### config.mk
export PLATFORM = ihp-sg13g2
export DESIGN_NAME = pipe_hazard_ctrl
export DESIGN_NICKNAME = d
export VERILOG_FILES = /design/src/rtl/pipe_hazard_ctrl_pkg.sv /design/src/rtl/md_busy_ctr.sv /design/src/rtl/pipe_hazard_ctrl.sv
export SDC_FILE = /design/constraint.sdc
export NUM_CORES = 1
export LEC_CHECK = 0
export BUFFER_PORTS_ARGS = -buffer_cell sg13g2_buf_2
export CELL_PAD_IN_SITES_DETAIL_PLACEMENT = 0
export CELL_PAD_IN_SITES_GLOBAL_PLACEMENT = 1
export CORE_AREA = 18 18 124 127
export DETAILED_ROUTE_END_ITERATION = 16
export DIE_AREA = 0 0 142 145
export PLACE_DENSITY = 0.87
export SYNTH_ARGS = -nofsm -noshare
export SYNTH_HDL_FRONTEND = slang
export SYNTH_SLANG_ARGS = --single-unit
### constraint.sdc
create_clock -name clk -period 1.4 [get_ports clk]
set_input_delay 0.14 -clock clk [delete_from_list [all_inputs] [get_ports clk]]
set_output_delay 0.14 -clock clk [all_outputs]
set_load 0.02 [all_outputs]
### src/rtl/pipe_hazard_ctrl_pkg.sv
// Shared pipeline package: Tuse/Tnew encodings, default MDU latencies and
// the MDU state type. Used by the hazard controller, the pipeline
// registers and the decoder.
package pipe_hazard_ctrl_pkg;

  // Tuse: cycles until a D-stage operand is consumed; TUSE_NONE = unused
  localparam logic [1:0] TUSE_0    = 2'd0;
  localparam logic [1:0] TUSE_1    = 2'd1;
  localparam logic [1:0] TUSE_2    = 2'd2;
  localparam logic [1:0] TUSE_NONE = 2'd3;

  // Tnew: cycles until a producing instruction's result is available
  localparam logic [1:0] TNEW_0 = 2'd0;
  localparam logic [1:0] TNEW_1 = 2'd1;
  localparam logic [1:0] TNEW_2 = 2'd2;

  // Default multiply/divide unit occupancy in cycles
  localparam int unsigned MULT_CYC_DEF = 5;
  localparam int unsigned DIV_CYC_DEF  = 10;

  // Width of the MDU remaining-cycles counter
  localparam int unsigned MD_CNT_W = 4;

  typedef enum logic {
    MD_IDLE = 1'b0,
    MD_BUSY = 1'b1
  } md_state_t;

endpackage

### src/rtl/md_busy_ctr.sv
// Multiply/divide unit occupancy tracker.
// A start in IDLE loads the busy counter with the mult or div latency and
// enters BUSY; BUSY counts down to IDLE. A start while BUSY is dropped and
// raises a sticky error flag.
// Ports:
//   clk    in   rising-edge clock
//   reset  in   asynchronous active-low reset
//   start  in   mult/div issues this cycle
//   div    in   qualifies start: 1 = div, 0 = mult
//   busy   out  MDU occupied (registered)
//   cnt    out  remaining busy cycles
//   err    out  sticky: start arrived while busy
module md_busy_ctr
  import pipe_hazard_ctrl_pkg::*;
#(
  parameter int unsigned MULT_CYC = MULT_CYC_DEF,
  parameter int unsigned DIV_CYC  = DIV_CYC_DEF
) (
  input  logic                clk,
  input  logic                reset,
  input  logic                start,
  input  logic                div,
  output logic                busy,
  output logic [MD_CNT_W-1:0] cnt,
  output logic                err
);

  localparam logic [MD_CNT_W-1:0] MULT_LD = MD_CNT_W'(MULT_CYC);
  localparam logic [MD_CNT_W-1:0] DIV_LD  = MD_CNT_W'(DIV_CYC);
  localparam logic [MD_CNT_W-1:0] CNT_ONE = MD_CNT_W'(1);

  md_state_t           state_q, state_d;
  logic [MD_CNT_W-1:0] cnt_q, cnt_d;
  logic                err_q, err_d;

  // State register
  always_ff @(posedge clk or negedge reset) begin
    if (!reset) begin
      state_q <= MD_IDLE;
      cnt_q   <= '0;
      err_q   <= 1'b0;
    end else begin
      state_q <= state_d;
      cnt_q   <= cnt_d;
      err_q   <= err_d;
    end
  end

  // Next-state logic
  always_comb begin
    state_d = state_q;
    cnt_d   = cnt_q;
    err_d   = err_q;
    case (state_q)
      MD_IDLE: begin
        if (start) begin
          state_d = MD_BUSY;
          cnt_d   = div ? DIV_LD : MULT_LD;
        end
      end
      MD_BUSY: begin
        if (start) err_d = 1'b1;
        // <= also covers a zero latency load so BUSY can never stick
        if (cnt_q <= CNT_ONE) begin
          state_d = MD_IDLE;
          cnt_d   = '0;
        end else begin
          cnt_d = cnt_q - CNT_ONE;
        end
      end
      default: begin
        state_d = MD_IDLE;
        cnt_d   = '0;
      end
    endcase
  end

  // Outputs
  always_comb begin
    busy = (state_q == MD_BUSY);
    cnt  = cnt_q;
    err  = err_q;
  end

endmodule

### src/rtl/pipe_hazard_ctrl.sv
// Pipeline hazard controller: Tuse/Tnew register hazard detection for the
// two D-stage operands against the E and M stage producers, plus an MDU
// hazard while the multiply/divide unit is (or is about to be) busy.
// Ports:
//   clk, reset                 clock, asynchronous active-low reset
//   rs_D, rt_D, tuse_rs_D/rt_D D-stage operands and their Tuse
//   A3_E, tnew_E, RegWrite_E   E-stage destination info
//   A3_M, tnew_M, RegWrite_M   M-stage destination info
//   md_start_E, md_div_E       mult/div issue in E and its kind
//   md_use_D                   D-stage instruction uses HI/LO or the MDU
//   stall, en_PC, en_D, clr_E  combinational stall and pipeline controls
//   md_busy, md_cnt, md_err    MDU occupancy status
//   stall_cnt                  saturating count of stall cycles
module pipe_hazard_ctrl
  import pipe_hazard_ctrl_pkg::*;
#(
  parameter int unsigned MULT_CYC = MULT_CYC_DEF,
  parameter int unsigned DIV_CYC  = DIV_CYC_DEF
) (
  input  logic        clk,
  input  logic        reset,
  input  logic [4:0]  rs_D,
  input  logic [4:0]  rt_D,
  input  logic [1:0]  tuse_rs_D,
  input  logic [1:0]  tuse_rt_D,
  input  logic [4:0]  A3_E,
  input  logic [4:0]  A3_M,
  input  logic [1:0]  tnew_E,
  input  logic [1:0]  tnew_M,
  input  logic        RegWrite_E,
  input  logic        RegWrite_M,
  input  logic        md_start_E,
  input  logic        md_div_E,
  input  logic        md_use_D,
  output logic        stall,
  output logic        en_PC,
  output logic        en_D,
  output logic        clr_E,
  output logic        md_busy,
  output logic [3:0]  md_cnt,
  output logic        md_err,
  output logic [31:0] stall_cnt
);

  logic        hz_rs, hz_rt, hz_md;
  logic [31:0] stall_q;

  // E and M matches are ORed: either producer alone is enough to stall
  function automatic logic op_hazard(
    input logic [4:0] r,
    input logic [1:0] tuse,
    input logic       rw_e,
    input logic [4:0] a3_e,
    input logic [1:0] tn_e,
    input logic       rw_m,
    input logic [4:0] a3_m,
    input logic [1:0] tn_m
  );
    return (tuse != TUSE_NONE) && (r != 5'd0) &&
           ((rw_e && (a3_e == r) && (tn_e > tuse)) ||
            (rw_m && (a3_m == r) && (tn_m > tuse)));
  endfunction

  md_busy_ctr #(
    .MULT_CYC (MULT_CYC),
    .DIV_CYC  (DIV_CYC)
  ) u_md_busy_ctr (
    .clk   (clk),
    .reset (reset),
    .start (md_start_E),
    .div   (md_div_E),
    .busy  (md_busy),
    .cnt   (md_cnt),
    .err   (md_err)
  );

  always_comb begin
    hz_rs = op_hazard(rs_D, tuse_rs_D, RegWrite_E, A3_E, tnew_E,
                      RegWrite_M, A3_M, tnew_M);
    hz_rt = op_hazard(rt_D, tuse_rt_D, RegWrite_E, A3_E, tnew_E,
                      RegWrite_M, A3_M, tnew_M);
    // md_start_E counts too: md_busy only rises the cycle after issue
    hz_md = md_use_D && (md_busy || md_start_E);
    stall = hz_rs || hz_rt || hz_md;
    en_PC = !stall;
    en_D  = !stall;
    clr_E = stall;
  end

  always_ff @(posedge clk or negedge reset) begin
    if (!reset) begin
      stall_q <= '0;
    end else if (stall && (stall_q != '1)) begin
      stall_q <= stall_q + 32'd1;
    end
  end

  assign stall_cnt = stall_q;

endmodule

### ihp-sg13g2_excerpts/config.mk
# Excerpt of ihp-sg13g2/config.mk
# A value set with ?= is a default, which the design's own settings replace.
export DONT_USE_CELLS += \
sg13g2_lgcp_1 \
sg13g2_sighold \
sg13g2_slgcp_1 \
sg13g2_dfrbp_2
export CORE_MARGIN ?= 17.5
export PLACE_DENSITY ?= 0.65
export MIN_ROUTING_LAYER    ?= Metal2
export MAX_ROUTING_LAYER    ?= Metal5
### ihp-sg13g2_excerpts/tech.lef
# Excerpt of ihp-sg13g2/lef/sg13g2_tech.lef
LAYER Metal1
  TYPE ROUTING ;
  DIRECTION HORIZONTAL ;
  PITCH 0.42 ;
  WIDTH 0.16 ;
END Metal1
LAYER Metal2
  TYPE ROUTING ;
  DIRECTION VERTICAL ;
  PITCH 0.48 ;
  WIDTH 0.20 ;
END Metal2
LAYER Metal3
  TYPE ROUTING ;
  DIRECTION HORIZONTAL ;
  PITCH 0.42 ;
  WIDTH 0.20 ;
END Metal3
LAYER Metal4
  TYPE ROUTING ;
  DIRECTION VERTICAL ;
  PITCH 0.48 ;
  WIDTH 0.20 ;
END Metal4
LAYER Metal5
  TYPE ROUTING ;
  DIRECTION HORIZONTAL ;
  PITCH 0.42 ;
  WIDTH 0.20 ;
END Metal5
# Excerpt of ihp-sg13g2/lef/sg13g2_stdcell.lef
SITE CoreSite
  CLASS CORE ;
  SIZE 0.48 BY 3.78 ;
END CoreSite
### ihp-sg13g2_excerpts/setRC.tcl
# Excerpt of ihp-sg13g2/setRC.tcl
# Resistance in kohm and capacitance in pF, per um of wire. Final timing uses extracted values instead.
set_layer_rc -layer Metal2 -resistance 2.53519E-03 -capacitance 1.69121E-04
set_layer_rc -layer Metal3 -resistance 1.54329E-03 -capacitance 1.82832E-04
set_layer_rc -layer Metal4 -resistance 6.31424E-04 -capacitance 1.66454E-04
set_layer_rc -layer Metal5 -resistance 6.84051E-04 -capacitance 8.57431E-05
set_wire_rc -signal -resistance 2.07259E-03 -capacitance 1.73072E-04
set_wire_rc -clock -resistance 2.48603E-03 -capacitance 1.44812E-04
### ihp-sg13g2_excerpts/cells.lib
/* Excerpt of the cell library that the flow read, with its values unchanged. Cells: for some kinds
   of gate, the type with the most total area after synthesis of run 1. It also covers part of the
   worst setup path after synthesis of run 1. Delay tables are given for some arcs of that path, cut
   to the rows and columns near its slews and loads. Where several tables fit an arc's edges, the
   slowest sets its delay; tables that set no delay on this path are left out. The other tables are
   samples, cut to their first index points. Other cells, attributes and tables are omitted. */
/* ihp-sg13g2/lib/sg13g2_stdcell_typ_1p20V_25C.lib */
library (sg13g2_stdcell_typ_1p20V_25C) {
  delay_model : table_lookup;
  capacitive_load_unit (1,pf);
  leakage_power_unit : "1pW";
  time_unit : "1ns";
  voltage_unit : "1V";
  nom_temperature : 25;
  nom_voltage : 1.2;
  operating_conditions (sg13g2_stdcell_typ_1p20V_25C) {
    process : 1;
    temperature : 25;
    voltage : 1.2;
  }
  power_lut_template (POWER_7x7ds1) {
    variable_1 : input_transition_time;
    variable_2 : total_output_net_capacitance;
  }
  lu_table_template (TIMING_DELAY_7x7ds1) {
    variable_1 : input_net_transition;
    variable_2 : total_output_net_capacitance;
  }
  power_lut_template (passive_POWER_7x1ds1) {
    variable_1 : input_transition_time;
  }
  cell (sg13g2_and2_1) {
    area : 9.072;
    cell_leakage_power : 137.61;
    pin (X) {
      direction : "output";
      function : "(A*B)";
      max_capacitance : 0.3;
    }
    pin (A) {
      direction : "input";
      capacitance : 0.00254256;
    }
    pin (B) {
      direction : "input";
      capacitance : 0.00253612;
    }
  }
  cell (sg13g2_and4_1) {
    area : 14.5152;
    pin (X) {
      direction : "output";
      function : "(A*B*C*D)";
      max_capacitance : 0.3;
      timing () {
        related_pin : "C";
        timing_sense : positive_unate;
        timing_type : combinational;
        cell_rise (TIMING_DELAY_7x7ds1) {
          index_1 ("0.0966, 0.174");
          index_2 ("0.001, 0.0234, 0.039");
          values ( \
            "0.163985, 0.247489, 0.292928", \
            "0.185561, 0.270213, 0.315775" \
          );
        }
      }
    }
    pin (A) {
      direction : "input";
      capacitance : 0.00236977;
    }
    pin (B) {
      direction : "input";
      capacitance : 0.00249579;
    }
    pin (C) {
      direction : "input";
      capacitance : 0.00249119;
    }
    pin (D) {
      direction : "input";
      capacitance : 0.00249915;
    }
  }
  cell (sg13g2_buf_4) {
    area : 14.5152;
    pin (X) {
      direction : "output";
      function : "A";
      max_capacitance : 1.2;
      timing () {
        related_pin : "A";
        timing_sense : positive_unate;
        timing_type : combinational;
        cell_fall (TIMING_DELAY_7x7ds1) {
          index_1 ("0.0186, 0.0966");
          index_2 ("0.001, 0.0936, 0.156");
          values ( \
            "0.0624446, 0.126646, 0.162059", \
            "0.0998451, 0.165055, 0.200625" \
          );
        }
      }
    }
    pin (A) {
      direction : "input";
      capacitance : 0.00370215;
    }
  }
  cell (sg13g2_dfrbpq_1) {
    area : 48.9888;
    cell_leakage_power : 510.516;
    pin (Q) {
      direction : "output";
      function : "IQ";
      max_capacitance : 0.3;
      timing () {
        related_pin : "CLK";
        timing_sense : non_unate;
        timing_type : rising_edge;
        cell_rise (TIMING_DELAY_7x7ds1) {
          index_1 ("0.0186, 0.0966");
          index_2 ("0.0234, 0.039");
          values ( \
            "0.221556, 0.264872", \
            "0.259702, 0.303134" \
          );
        }
      }
    }
    pin (CLK) {
      direction : "input";
      capacitance : 0.00276968;
      internal_power () {
        rise_power (passive_POWER_7x1ds1) {
          index_1 ("0.0186, 0.0966");
          values ( \
            "0.0110468, 0.0106605" \
          );
        }
      }
    }
    pin (D) {
      direction : "input";
      capacitance : 0.00141962;
    }
    pin (RESET_B) {
      direction : "input";
      capacitance : 0.00508666;
    }
    ff (IQ,IQN) {
      clear : "RESET_B'";
      clocked_on : "CLK";
      next_state : "D";
    }
  }
  cell (sg13g2_nand3_1) {
    area : 9.072;
    pin (Y) {
      direction : "output";
      function : "!(A*B*C)";
      max_capacitance : 0.3;
      timing () {
        related_pin : "B";
        timing_sense : negative_unate;
        timing_type : combinational;
        cell_fall (TIMING_DELAY_7x7ds1) {
          index_1 ("0.174, 0.3294");
          index_2 ("0.001, 0.0234, 0.039");
          values ( \
            "0.0964369, 0.254611, 0.349713", \
            "0.119542, 0.308527, 0.411013" \
          );
        }
      }
    }
    pin (A) {
      direction : "input";
      capacitance : 0.00287977;
    }
    pin (B) {
      direction : "input";
      capacitance : 0.00300949;
    }
    pin (C) {
      direction : "input";
      capacitance : 0.00297917;
    }
  }
  cell (sg13g2_nand4_1) {
    area : 10.8864;
    cell_leakage_power : 91.5718;
    pin (Y) {
      direction : "output";
      function : "!(A*B*C*D)";
      max_capacitance : 0.3;
      timing () {
        related_pin : "D";
        timing_sense : negative_unate;
        timing_type : combinational;
        cell_rise (TIMING_DELAY_7x7ds1) {
          index_1 ("0.0186, 0.0966, 0.174");
          index_2 ("0.001, 0.0234, 0.039");
          values ( \
            "0.0341768, 0.100116, 0.144279", \
            "0.0675785, 0.143957, 0.188561", \
            "0.0875561, 0.180406, 0.228904" \
          );
        }
      }
    }
    pin (A) {
      direction : "input";
      capacitance : 0.00287103;
    }
    pin (B) {
      direction : "input";
      capacitance : 0.00301034;
    }
    pin (C) {
      direction : "input";
      capacitance : 0.00302907;
    }
    pin (D) {
      direction : "input";
      capacitance : 0.00299934;
    }
  }
  cell (sg13g2_nor3_2) {
    area : 16.3296;
    pin (Y) {
      direction : "output";
      function : "!(A+B+C)";
      max_capacitance : 0.6;
      timing () {
        related_pin : "B";
        timing_sense : negative_unate;
        timing_type : combinational;
        cell_rise (TIMING_DELAY_7x7ds1) {
          index_1 ("0.0186, 0.0966, 0.174");
          index_2 ("0.001, 0.0468, 0.078");
          values ( \
            "0.0646975, 0.269395, 0.406645", \
            "0.0892436, 0.298488, 0.43628", \
            "0.103805, 0.324675, 0.46273" \
          );
        }
      }
    }
    pin (A) {
      direction : "input";
      capacitance : 0.00575969;
    }
    pin (B) {
      direction : "input";
      capacitance : 0.0057518;
    }
    pin (C) {
      direction : "input";
      capacitance : 0.00557185;
    }
  }
  cell (sg13g2_xnor2_1) {
    area : 14.5152;
    cell_leakage_power : 194.767;
    pin (Y) {
      direction : "output";
      function : "!(A^B)";
      max_capacitance : 0.3;
      timing () {
        related_pin : "B";
        timing_sense : positive_unate;
        timing_type : combinational;
        when : "A";
        cell_rise (TIMING_DELAY_7x7ds1) {
          index_1 ("0.0186, 0.0966");
          index_2 ("0.001, 0.0234");
          values ( \
            "0.0680719, 0.134896", \
            "0.100331, 0.168662" \
          );
        }
      }
      internal_power () {
        related_pin : "B";
        rise_power (POWER_7x7ds1) {
          index_1 ("0.0186, 0.0966, 0.174");
          index_2 ("0.001, 0.0234, 0.039");
          values ( \
            "0.00795466, 0.0079216, 0.00774113", \
            "0.00761747, 0.00777512, 0.00773681", \
            "0.00762305, 0.00778906, 0.00773407" \
          );
        }
      }
    }
    pin (A) {
      direction : "input";
      capacitance : 0.00562179;
    }
    pin (B) {
      direction : "input";
      capacitance : 0.00508831;
    }
  }
}
# ---- Yosys cells after proc, flatten, opt, wreduce, memory -nomap -nowiden
# Index checks and enable logic that the tools add are counted.
# Widths: inputs -> output; s select.
dict set report classes {
  n_eq_ne 8
  n_bitwise 1
  mux 7
  n_lt_le_gt_ge 5
  reduce_logical 23
  n_addsub 2
}
# operator n
set ops {}
lappend ops {{$add 32x1->32 const B} 1}
lappend ops {{$ne 32x32->1 const B} 1}
lappend ops {{$eq 5x5->1} 4}
lappend ops {{$logic_and 1x1->1} 14}
lappend ops {{$mux 4} 3}
lappend ops {{$reduce_bool 5->1} 2}
lappend ops {{$gt 2x2->1} 4}
lappend ops {{$pmux 4 s2} 1}
lappend ops {{$ne 2x2->1 const B} 3}
lappend ops {{$logic_or 1x1->1} 5}
lappend ops {{$le 4x1->1 const B} 1}
lappend ops {{$sub 4x1->4 const B} 1}
lappend ops {{$mux 1} 2}
lappend ops {{$pmux 1 s2} 1}
lappend ops {{$reduce_and 2->1} 1}
lappend ops {{$logic_not 1->1} 1}
lappend ops {{$not 1->1} 1}
dict set report word_totals {
  in_bits 35
  regBits 38
  wordCells 50
  output_inout_bits 42
}

# ---- Logic depth before layout (Yosys ltp)
# Gate-level depths: netlist of run 1.
dict set report depth {
  depth_word 8
  mapped_depth 9
  ltp_nobuf 7
}

# ---- By module
# From an unflattened synthesis of run 1, not the netlist that was laid out.
dict set report hier_totals {
  hier_cells 262
  hier_area_um2 4485.1
}
# mod area_each_um2 seq_area_each_um2 cells_each n_inst
set modules_own_cells {}
lappend modules_own_cells {pipe_hazard_ctrl 3913.5 1567.6 230 1}
lappend modules_own_cells {md_busy_ctr 571.5 293.9 32 1}

# ---- Least setup slack after synthesis of run 1
# Ideal clock, no wire load.
dict set report synth_path {
  kind {reg-to-reg}
  start {reg stall_q[3], in the netlist stall_cnt[3]}
  end {reg stall_q[19], in the netlist stall_cnt[19]}
  setup_time_ns 0.128
  path_slack_ns -0.054
  path_stages_with_launch 10
  arrival_ns 1.326
  n_path_buf 2
  path_cell_list {dfrbpq_1 > and4_1 > and2_1 > nand3_1 > nor3_2 > nand3_1 > buf_4 > buf_16 > nand4_1 > xnor2_1}
}
dict set report synth_between {
  elab_chain_cells 2
  word_cells_on_any_way 3
  classes_between {add/sub: 1; eq/ne: 1; reduce/logical: 1}
}
# item line
set synth_lines {}
lappend synth_lines {{start, declared} pipe_hazard_ctrl.sv:46} ;# logic [31:0] stall_q;
lappend synth_lines {{start signal, assigned} pipe_hazard_ctrl.sv:94} ;# stall_q <= stall_q + 32'd1;
lappend synth_lines {{parallel branches: the longest is 2 deep, another holds $add 32x1->32} --}
# Several ways; the timed one is not identified.
# A chain may end at the register's enable or synchronous reset.

# ---- Worst setup path after layout of run 1
dict set report layout_path {
  start {reg stall_q[1], in the netlist stall_cnt[1]}
  end {reg stall_q[23], in the netlist stall_cnt[23]}
}
# Same word-level chain as after synthesis.

# ---- The excerpt's cells in the synthesized netlist of run 1
# cell n total_area_um2
set synth_cell_usage {}
lappend synth_cell_usage {dfrbpq_1 38 1861.6}
lappend synth_cell_usage {xnor2_1 30 435.5}
lappend synth_cell_usage {nand4_1 28 304.8}
lappend synth_cell_usage {and2_1 16 145.2}
lappend synth_cell_usage {nand3_1 11 99.8}
lappend synth_cell_usage {and4_1 5 72.6}
lappend synth_cell_usage {buf_4 2 29.0}
lappend synth_cell_usage {nor3_2 1 16.3}
lappend synth_cell_usage {{other types (20)} 107 1072.2}
lappend synth_cell_usage {{all cells} 238 4037.0}

# ---- Slew, load and delay along the worst setup path after synthesis of run 1
# Ideal clock, no wire load.
dict set report synth_launch {
  kind {reg-to-reg}
  launch_clk_at_ns 0.0000
}
# cell pins edge_in_out input_transition_ns output_load_pF arc_delay_ns out_arrival_ns
set synth_path_arcs {}
lappend synth_path_arcs {dfrbpq_1 {CLK to Q} {rise to rise} 0.0000 0.0308 0.2328 0.2328}
lappend synth_path_arcs {and4_1 {C to X} {rise to rise} 0.1325 0.0088 0.2034 0.4362}
lappend synth_path_arcs {and2_1 {B to X} {rise to rise} 0.0629 0.0062 0.1046 0.5408}
lappend synth_path_arcs {nand3_1 {C to Y} {rise to fall} 0.0425 0.0116 0.1301 0.6710}
lappend synth_path_arcs {nor3_2 {B to Y} {fall to rise} 0.1333 0.0244 0.2060 0.8770}
lappend synth_path_arcs {nand3_1 {B to Y} {rise to fall} 0.1973 0.0036 0.1184 0.9954}
lappend synth_path_arcs {buf_4 {A to X} {fall to fall} 0.0762 0.0399 0.1173 1.1127}
lappend synth_path_arcs {buf_16 {A to X} {fall to fall} 0.0461 0.0289 0.0812 1.1939}
lappend synth_path_arcs {nand4_1 {D to Y} {fall to rise} 0.0223 0.0051 0.0480 1.2419}
lappend synth_path_arcs {xnor2_1 {B to Y} {rise to rise} 0.0540 0.0014 0.0839 1.3258}
dict set report synth_capture {
  arrival_ns 1.3258
  required_time_ns 1.2719
  path_slack_ns -0.0539
}

==> results of run 1 <==
==> cell families after synthesis <==
kind of cell           Yosys count
flip-flops                      38
XOR/XNOR                        43
AND/OR/NAND/NOR                110
multiplexers                     2
AO/OA/AOI/OAI                   23
buffers and inverters           22
==> cell type report <==
| class | instances | area (um2) |
|---|---|---|
| inverters | 10 | 67.1 |
| fillers | 646 | 5480 |
| repair buffers | 142 | 1590 |
| multi-input cells | 178 | 1990 |
| clock inverters | 2 | 10.9 |
| clock buffers | 14 | 167 |
| flip-flops and latches | 38 | 1870 |
==> worst min path at each step <==
| stage | end | start | cells past startpoint | slack (ns) |
|---|---|---|---|---|
| floorplan | stall_cnt[0] | reset | 0 | 0.24 |
| global placement | u_md_busy_ctr.err | u_md_busy_ctr.err | 1 | 0.28 |
| detailed placement | u_md_busy_ctr.err | u_md_busy_ctr.err | 1 | 0.28 |
| CTS | u_md_busy_ctr.err | md_start_E | 2 | 0.15 |
| global route | stall_cnt[3] | reset | 1 | 0.14 |
| finish | stall_cnt[3] | reset | 1 | 0.16 |
==> worst register-to-register path: stages (launching register included) <==
cell and delay, ns:
dfrbpq_2 0.19, and4_1 0.18, and2_1 0.11, nand3_1 0.15, nor3_2 0.14, nand3_1 0.14
buf_2 0.14, buf_8 0.08, nand4_1 0.05, xnor2_1 0.10
==> repair_timing <==
action                                 in CTS  in global routing
setup buffers                               2                 15
gates resized for setup                     0                 44
pin swaps                                   6                 35
setup endpoints to repair                  17                 33
endpoints found under the hold margin       0                  0
==> sequential cells by signal (all words and copies together), names as in the netlist <==
signal / count
u_md_busy_ctr.cnt: 4
u_md_busy_ctr.busy: 1
u_md_busy_ctr.err: 1
stall_cnt: 32
==> layer usage <==
metal,vias up,part of all wire
Metal1,1147,-
Metal2,1020,0.53
Metal3,46,0.46
Metal4,0,0.017
Metal5,-,0
==> power by group through the flow <==
stage	Combinational [uW]	Clock, uW	Sequential (uW)
2_1_floorplan	322	0	1870
3_3_place_gp	718	0	1780
3_5_place_dp	734	0	1780
4_1_cts	738	546	1760
5_1_grt	930	601	1780
6_report	859	533	1770
==> cells in the final DEF, fill, tap and decap left out, drive strengths merged, types with 9 or more instances in the layout <==
cell type  netlist  final
nand2           13     13
inv             10     12
xnor2           30     30
xor2            13     13
and2            16     16
dfrbpq          38     38
nand3           11     11
nand4           28     28
a21oi            9      9
buf             12    156
==> stage by stage <==
step | utilization | total power, uW | std cells | setup WS [ns] | cell area (um2)
finish | 0.510 | 3160 | 384 | -0.0192 | 5700
global route | 0.510 | 3310 | 384 | -0.0999 | 5700
CTS | 0.467 | 3050 | 371 | 0.0000510 | 5220
detailed placement | 0.450 | 2520 | 353 | -0.104 | 5030
global placement | 0.450 | 2490 | 353 | -0.0435 | 5030
floorplan | - | 2190 | 238 | 0.00710 | 4060
==> results.json, run 1 <==
{
  "outcome": "finished with violations",
  "violations": "negative setup slack",
  "htree_levels": 3,
  "end_kind": "register",
  "port_buffers": 76,
  "viasPerCell": 5.76,
  "drv_fanout": 0,
  "syn-num-nets": 273,
  "gr-usage-metal2": 0.141,
  "clock_sinks": 38,
  "syn_area_um2": 4040,
  "initial_utilization": 0.361,
  "crit_type": "register to register",
  "r2r_end": "stall_cnt[23]",
  "holdWs_ns": 0.163,
  "seqPwrFrac": 0.559,
  "power_frac_clock": 0.169,
  "max_stage_delay_ns": 0.19,
  "insertion_delay_ns": 0.23,
  "synth_comb_area_leader": "simple AND/OR/NAND/NOR gates",
  "num-nets-final": 414,
  "wl_metal4_um": 165,
  "first_pass_iters": 4,
  "fp.dieW_um": 142,
  "yosys_most_used_dff": "dfrbpq_1",
  "cp_common_cell": "nand3_1",
  "totalWireLength_mm": 9.67,
  "cts_buffers": 9,
  "antenna_found_initial": 0,
  "yosysSeqAreaShare": 0.461,
  "top_usage_layer": "Metal2",
  "period_needed_ns": 1.42,
  "achievable-frequency_mhz": 705,
  "p_int_uw": 2400,
  "crit_chain": "and4_1 -> and2_1 -> nand3_1 -> nor3_2 -> nand3_1 -> buf_2 -> buf_8 -> nand4_1 -> xnor2_1",
  "ios": 77,
  "p_sw_uw": 756,
  "p_sw_frac": 0.239,
  "cts_tree": "built",
  "area_delta_synth_final_pct": 41.2,
  "syn_avg_cell_area_um2": 17.0,
  "n_tap_cell": 0,
  "skew_ns": 0.00643,
  "diodes": 0,
  "yosys.area_share.simple": 0.264,
  "worst-path-max-fanout": 3,
  "crit_family": "simple AND/OR/NAND/NOR gates",
  "required_ns": 1.49,
  "ys_ff_latch": 38,
  "grt_max_degree": 9,
  "synth_area_leaders": "dfrbpq_1 46%, xnor2_1 11%, nand4_1 7.6%, xor2_1 4.7%, and2_1 3.6%",
  "synth_top_area_frac": 0.461,
  "start_kind": "register",
  "crit_path_start": "stall_cnt[1]",
  "drt-initial-drc-count": 138,
  "drive_gt1_frac": 0.302,
  "ant_nets": 0,
  "synth_top_cell_by_area": "dfrbpq_1",
  "reg2reg_setup_slack_ns": -0.02,
  "setup_violations": 10,
  "rsz0062_at_grt": "true",
  "synthMostInstantiatedCell": "dfrbpq_1",
  "cts.clk_slew.worst_paths_ns": 0.04,
  "crit_buf_inv": 2,
  "tns_ns": -0.101,
  "ff2ff_path_depth": 9,
  "r2r_start": "stall_cnt[1]",
  "maxCapViolations": 0,
  "worst_slew_pin_slew_ns": 0.233,
  "vdd_ir_drop_max_v": 0.00490,
  "crit_path_end": "stall_cnt[23]",
  "muxShareOfSynthArea": 0.00899,
  "die_y_um": 145,
  "crit_slowest_cell": "dfrbpq_2",
  "place_congestion": 0.602,
  "grt_overflow": 0,
  "vias": 2213,
  "syn_inst": 238,
  "clk_path_buf_depth": 2,
  "synthXorXnorAreaFrac": 0.155,
  "synth_compound_area_frac": 0.0607,
  "worst_slack_ns": -0.0192,
  "route.detailed.drc": 0,
  "period_share": 1.01,
  "core-area_um2": 11200,
  "p_leak_uw": 0.382,
  "yosys_warnings": 1,
  "synth_cell_type_count": 28,
  "cp.depth": 9,
  "hold_path.class": "input pin to asynchronous set/reset pin",
  "root_buffer": "buf_4",
  "grt_pass1_vias": 2242,
  "p_per_area_nw_per_um2": 554,
  "rows": 28,
  "cp.arrival_ns": 1.51,
  "synth_common_cells": "38 x dfrbpq_1, 30 x xnor2_1, 28 x nand4_1",
  "postCtsHoldBufs": 0,
  "finalHoldViolCount": 0,
  "die_area_um2": 20600,
  "grt_usage": 0.0601,
  "finalMaxSlewViolations": 0,
  "grtUsagemetal4": 0,
  "place_hpwl_mm": 7.39,
  "comb_power_share": 0.272,
  "wl_metal3_mm": 4.40,
  "avgRoutedWirePerCell_um": 25.2,
  "wl_metal2_mm": 5.10,
  "grt_pass1_wl_mm": 14.1,
  "max_slew_margin": 0.907,
  "metal3_usage": 0.103
}
Power figures use the tool's default switching activity.
==> run 2, diff against run 1 <==
--- a/config.mk
+++ b/config.mk
@@ -12,6 +12,8 @@
 export DETAILED_ROUTE_END_ITERATION = 16
 export DIE_AREA = 0 0 142 145
 export PLACE_DENSITY = 0.87
+export REMOVE_ABC_BUFFERS = 1
+export SLEW_MARGIN = 20
 export SYNTH_ARGS = -nofsm -noshare
 export SYNTH_HDL_FRONTEND = slang
 export SYNTH_SLANG_ARGS = --single-unit
==> run 2 against run 1 <==
  * The flow now finishes without violations
  * Core utilization is 3.8 points lower
  * Sequential share of layout area is 2.5 points higher
  * Final cell count is 2.3% lower
  * Critical path type unchanged
  * Largest power group unchanged
==> results.json, run 2 (synthesized netlist as in run 1, its figures left out) <==
{
  "cts_buffers": 9,
  "cp.arrival_ns": 1.47,
  "fill_cells": 694,
  "place_hpwl_mm": 7.44,
  "totalWireLength_mm": 9.18,
  "worst-path-max-fanout": 8,
  "maxCapViolations": 0,
  "r2r_end": "stall_cnt[6]",
  "crit_chain": "and4_1 -> and4_2 -> and3_1 -> nand3_1 -> buf_4 -> nand4_1 -> xnor2_1",
  "first_pass_iters": 4,
  "clk_path_buf_depth": 2,
  "crit_family": "simple AND/OR/NAND/NOR gates",
  "start_kind": "register",
  "power_frac_clock": 0.164,
  "max_stage_delay_ns": 0.21,
  "layout_common_cells": "80 x buf_2, 51 x buf_1, 38 x dfrbpq_1",
  "hold_path.class": "input pin to asynchronous set/reset pin",
  "p_sw_uw": 724,
  "core-area_um2": 11200,
  "p_leak_uw": 0.393,
  "cts_tree": "built",
  "seqPwrFrac": 0.591,
  "n_tap_cell": 0,
  "period_share": 0.981,
  "required_ns": 1.50,
  "postCtsHoldBufs": 0,
  "max_slew_margin": 0.900,
  "grt_usage": 0.0610,
  "finalNonFillerCells": 375,
  "grt_pass1_vias": 2175,
  "skew_ns": 0.00460,
  "insertion_delay_ns": 0.23,
  "fp.dieW_um": 142,
  "ff2ff_path_depth": 7,
  "antenna_found_initial": 0,
  "worst_slew_pin_slew_ns": 0.251,
  "rows": 28,
  "htree_levels": 3,
  "grt_pass1_wl_mm": 14.1,
  "finalHoldViolCount": 0,
  "achievable-frequency_mhz": 728,
  "avgRoutedWirePerCell_um": 24.5,
  "root_buffer": "buf_4",
  "reg2reg_setup_slack_ns": 0.03,
  "viasPerCell": 5.67,
  "place_congestion": 0.583,
  "crit_slowest_cell": "and4_2",
  "drt-initial-drc-count": 113,
  "vdd_ir_drop_max_v": 0.00626,
  "finalMaxSlewViolations": 0,
  "comb_power_share": 0.245,
  "p_sw_frac": 0.244,
  "outcome": "complete, no violations",
  "setup_violations": 0,
  "final_common_cell": "buf_2",
  "end_kind": "register",
  "tns_ns": 0,
  "crit_type": "register to register",
  "cts.clk_slew.worst_paths_ns": 0.04,
  "placed_cells": 357,
  "drv_fanout": 0,
  "grt_overflow": 0,
  "p_int_uw": 2250,
  "ios": 77,
  "power_uw": 2970,
  "r2r_start": "stall_cnt[19]",
  "vias": 2128,
  "area_delta_synth_final_pct": 30.7,
  "grt_max_degree": 9,
  "port_buffers": 76,
  "die_area_um2": 20600,
  "period_needed_ns": 1.37,
  "die_y_um": 145,
  "rsz0062_at_grt": "true",
  "p_per_area_nw_per_um2": 563,
  "drive_gt1_frac": 0.272,
  "num-nets-final": 410,
  "initial_utilization": 0.361,
  "ant_nets": 0,
  "diodes": 0,
  "route.detailed.drc": 0,
  "clock_sinks": 38,
  "largest_register_ffs": 32,
  "crit_buf_inv": 1
}
run 2: per-stage QoR:
stage           util  worst slack [ns]  instance area (um2)  hold slack (ns)
6_report       0.472            0.0265                 5280            0.168
2_1_floorplan      -            -0.319                 3890            0.237
4_1_cts        0.462           -0.0129                 5170            0.159
3_5_place_dp   0.448            -0.152                 5000            0.282
3_3_place_gp   0.448            -0.115                 5000            0.273
5_1_grt        0.472           -0.0676                 5280            0.152
run 2: area by class of cell:
type,count,area [um2],area share
flip-flops and latches,38,1860,0.353
inverters,10,54.4,0.0103
clock inverters,2,10.9,0.00206
multi-input cells,178,1990,0.376
clock buffers,9,131,0.0248
repair buffers,138,1230,0.234
run 2: per-layer routing:
layer / global-route usage / routed length [um] / vias to the layer above
Metal1: - / - / 1137
Metal3: 0.0979 / 4330 / 48
Metal2: 0.151 / 4610 / 943
Metal5: 0 / 0 / -
Metal4: 0 / 234 / 0
run 2: timing repair:
action,in CTS,in global routing
setup buffers,2,5
setup endpoints to repair,22,32
pin swaps,1,25
gates resized for setup,3,13
run 2: how the worst max path moves through the flow:
stage | start | slack (ns) | to | depth (start not counted)
after floorplan | stall_cnt[3] | -0.32 | stall_cnt[14] | 7
after global placement | A3_E[3] | -0.12 | stall_cnt[16] | 9
after detailed placement | rs_D[2] | -0.15 | stall_cnt[16] | 9
after CTS | stall_cnt[21] | -0.01 | stall_cnt[19] | 7
after global routing | stall_cnt[1] | -0.07 | stall_cnt[19] | 8
final | stall_cnt[19] | 0.03 | stall_cnt[6] | 7
run 2: worst reg2reg max path, stage delays in order, from the launching register on:
cell,delay [ns]
dfrbpq_1,0.18
and4_1,0.20
and4_2,0.21
and3_1,0.17
nand3_1,0.18
buf_4,0.15
nand4_1,0.07
xnor2_1,0.10
run 2: power by group through the flow:
stage               logic [uW]  registers (uW)  clock network, uW
floorplan                  250            1880                  0
global placement           679            1770                  0
detailed placement         701            1770                  0
CTS                        707            1760                505
global route               793            1770                545
finish                     727            1760                486
==> run 3, diff against run 2 <==
--- a/config.mk
+++ b/config.mk
@@ -8,10 +8,11 @@
 export BUFFER_PORTS_ARGS = -buffer_cell sg13g2_buf_2
 export CELL_PAD_IN_SITES_DETAIL_PLACEMENT = 0
 export CELL_PAD_IN_SITES_GLOBAL_PLACEMENT = 1
-export CORE_AREA = 18 18 124 127
+export CORE_AREA = 18 18 123 126
+export CTS_BUF_LIST = sg13g2_buf_8
 export DETAILED_ROUTE_END_ITERATION = 16
-export DIE_AREA = 0 0 142 145
-export PLACE_DENSITY = 0.87
+export DIE_AREA = 0 0 141 144
+export PLACE_DENSITY = 0.88
 export REMOVE_ABC_BUFFERS = 1
 export SLEW_MARGIN = 20
 export SYNTH_ARGS = -nofsm -noshare
==> run 3 against run 2 <==
  * The flow now finishes with violations (negative setup slack)
  * Via count up 2.2%
  * Sequential power about the same
  * Maximum frequency down 4.3%
  * Combinational power up 11%
  * Register-to-register slack worse by 0.06 ns
  * Total power up 12%
  * Design area up 5.4%
  * Clock skew down 0.0023 ns
  * Critical path depth up 6
  * Flip-flop and latch count unchanged
  * Critical endpoint is now stall_cnt[5]
==> results.json, run 3 (synthesized netlist as in run 1, its figures left out) <==
{
  "drt-initial-drc-count": 99,
  "max_slew_margin": 0.912,
  "grt_max_degree": 9,
  "vdd_ir_drop_max_v": 0.00435,
  "drv_fanout": 0,
  "worst-path-max-fanout": 3,
  "core-area_um2": 11100,
  "antenna_found_initial": 0,
  "totalWireLength_mm": 9.24,
  "clock_sinks": 38,
  "worst_slew_pin_slew_ns": 0.222,
  "n_tap_cell": 0,
  "required_ns": 1.45,
  "metal3_usage": 0.101,
  "period_needed_ns": 1.44,
  "route.detailed.drc": 0,
  "place_hpwl_mm": 7.34,
  "diodes": 0,
  "finalCoreUtilization": 0.502,
  "grt_overflow": 0,
  "layout_common_cells": "79 x buf_2, 55 x buf_1, 38 x dfrbpq_1",
  "register_area_um2": 1860,
  "violations": "negative setup slack",
  "fp.dieW_um": 141,
  "start_kind": "register",
  "crit_slowest_cell": "and4_1",
  "die_y_um": 144,
  "crit_chain": "and4_1 -> buf_1 -> buf_1 -> buf_1 -> buf_1 -> buf_1 -> buf_1 -> buf_1 -> buf_1 -> buf_1 -> buf_1 -> nand4_1 -> xnor2_1",
  "cts_tree": "built",
  "ant_nets": 0,
  "root_buffer": "buf_8",
  "finalHoldViolCount": 0,
  "initial_utilization": 0.365,
  "period_share": 1.03,
  "tns_ns": -0.0351,
  "first_pass_iters": 4,
  "insertion_delay_ns": 0.17,
  "die_area_um2": 20300,
  "rsz0062_at_grt": "true",
  "end_kind": "register",
  "htree_levels": 3,
  "max_stage_delay_ns": 0.19,
  "viasPerCell": 5.65,
  "fill_cells": 651,
  "outcome": "finished with violations",
  "skew_ns": 0.00234,
  "achievable-frequency_mhz": 697,
  "gr-usage-metal2": 0.140,
  "finalMaxSlewViolations": 0,
  "crit_family": "buffers and inverters",
  "p_per_area_nw_per_um2": 598,
  "maxCapViolations": 0,
  "cp.arrival_ns": 1.48,
  "grt_pass1_vias": 2144,
  "hold_path.class": "input pin to asynchronous set/reset pin",
  "ios": 77,
  "drive_gt1_frac": 0.278,
  "grtUsagemetal4": 0.000669,
  "clk_path_buf_depth": 2,
  "cts.clk_slew.worst_paths_ns": 0.03,
  "multi_input_area_um2": 1980,
  "final_common_cell": "buf_2",
  "vias": 2175,
  "num-nets-final": 420,
  "power_uw": 3330,
  "grt_pass1_wl_mm": 13.7,
  "crit_buf_inv": 10,
  "p_leak_uw": 0.381,
  "rows": 28,
  "cp_common_cell": "buf_1",
  "top_usage_layer": "Metal2",
  "crit_type": "register to register",
  "largest_register_ffs": 32,
  "area_delta_synth_final_pct": 37.8,
  "setup_violations": 1,
  "place_congestion": 0.577,
  "grt_usage": 0.0594,
  "avgRoutedWirePerCell_um": 24.0,
  "port_buffers": 76,
  "worst_slack_ns": -0.0351,
  "cts_buffers": 9
}
[run 3: changes by cell type in the layout (fill, tap and decap cells not counted), sizes merged]
cell  change
buf      +10
[run 3: per-layer routing]
metal	wire length, um	up-vias
Metal4	258	0
Metal5	0	-
Metal1	-	1159
Metal2	4630	961
Metal3	4350	55
[run 3: worst paths after layout]
kind / slack [ns] / startpoint / cells past startpoint / endpoint
min reg2reg: 0.28 / u_md_busy_ctr.err / 1 / u_md_busy_ctr.err
max: -0.04 / stall_cnt[1] / 13 / stall_cnt[5]
min in group clk: 0.22 / md_start_E / 2 / u_md_busy_ctr.err
max reg2reg: -0.04 / stall_cnt[1] / 13 / stall_cnt[5]
min: 0.21 / reset / 1 / stall_cnt[30]
max in group asynchronous: 0.76 / reset / 3 / stall_cnt[5]
[run 3: layout make-up]
class / instances / share of cell area
Timing Repair Buffer: 148 / 0.258
Clock buffer: 9 / 0.0382
Inverter: 10 / 0.00979
Clock inverter: 2 / 0.00196
Multi-Input combinational cell: 178 / 0.357
Sequential cell: 38 / 0.335
[run 3: power breakdown]
part / switching, uW / internal [uW]
combinational: 415 / 391
sequential: 84.2 / 1680
clock: 283 / 475
total: 782 / 2550
[run 3: what timing repair did]
item                       in CTS  in global routing
setup endpoints to repair      14                 29
setup buffers                   3                 17
resized for setup               2                 24
pin swaps                       2                 29
hold buffers                    0                  0
cloned                          0                  0
[run 3: metrics by stage]
step	cells	setup slack [ns]	hold WS, ns	area [um2]
2_1_floorplan	226	-0.319	0.237	3890
3_3_place_gp	355	-0.147	0.272	5000
3_5_place_dp	355	-0.172	0.275	5000
4_1_cts	369	0.00610	0.204	5250
5_1_grt	385	-0.103	0.206	5560
6_report	385	-0.0351	0.208	5560
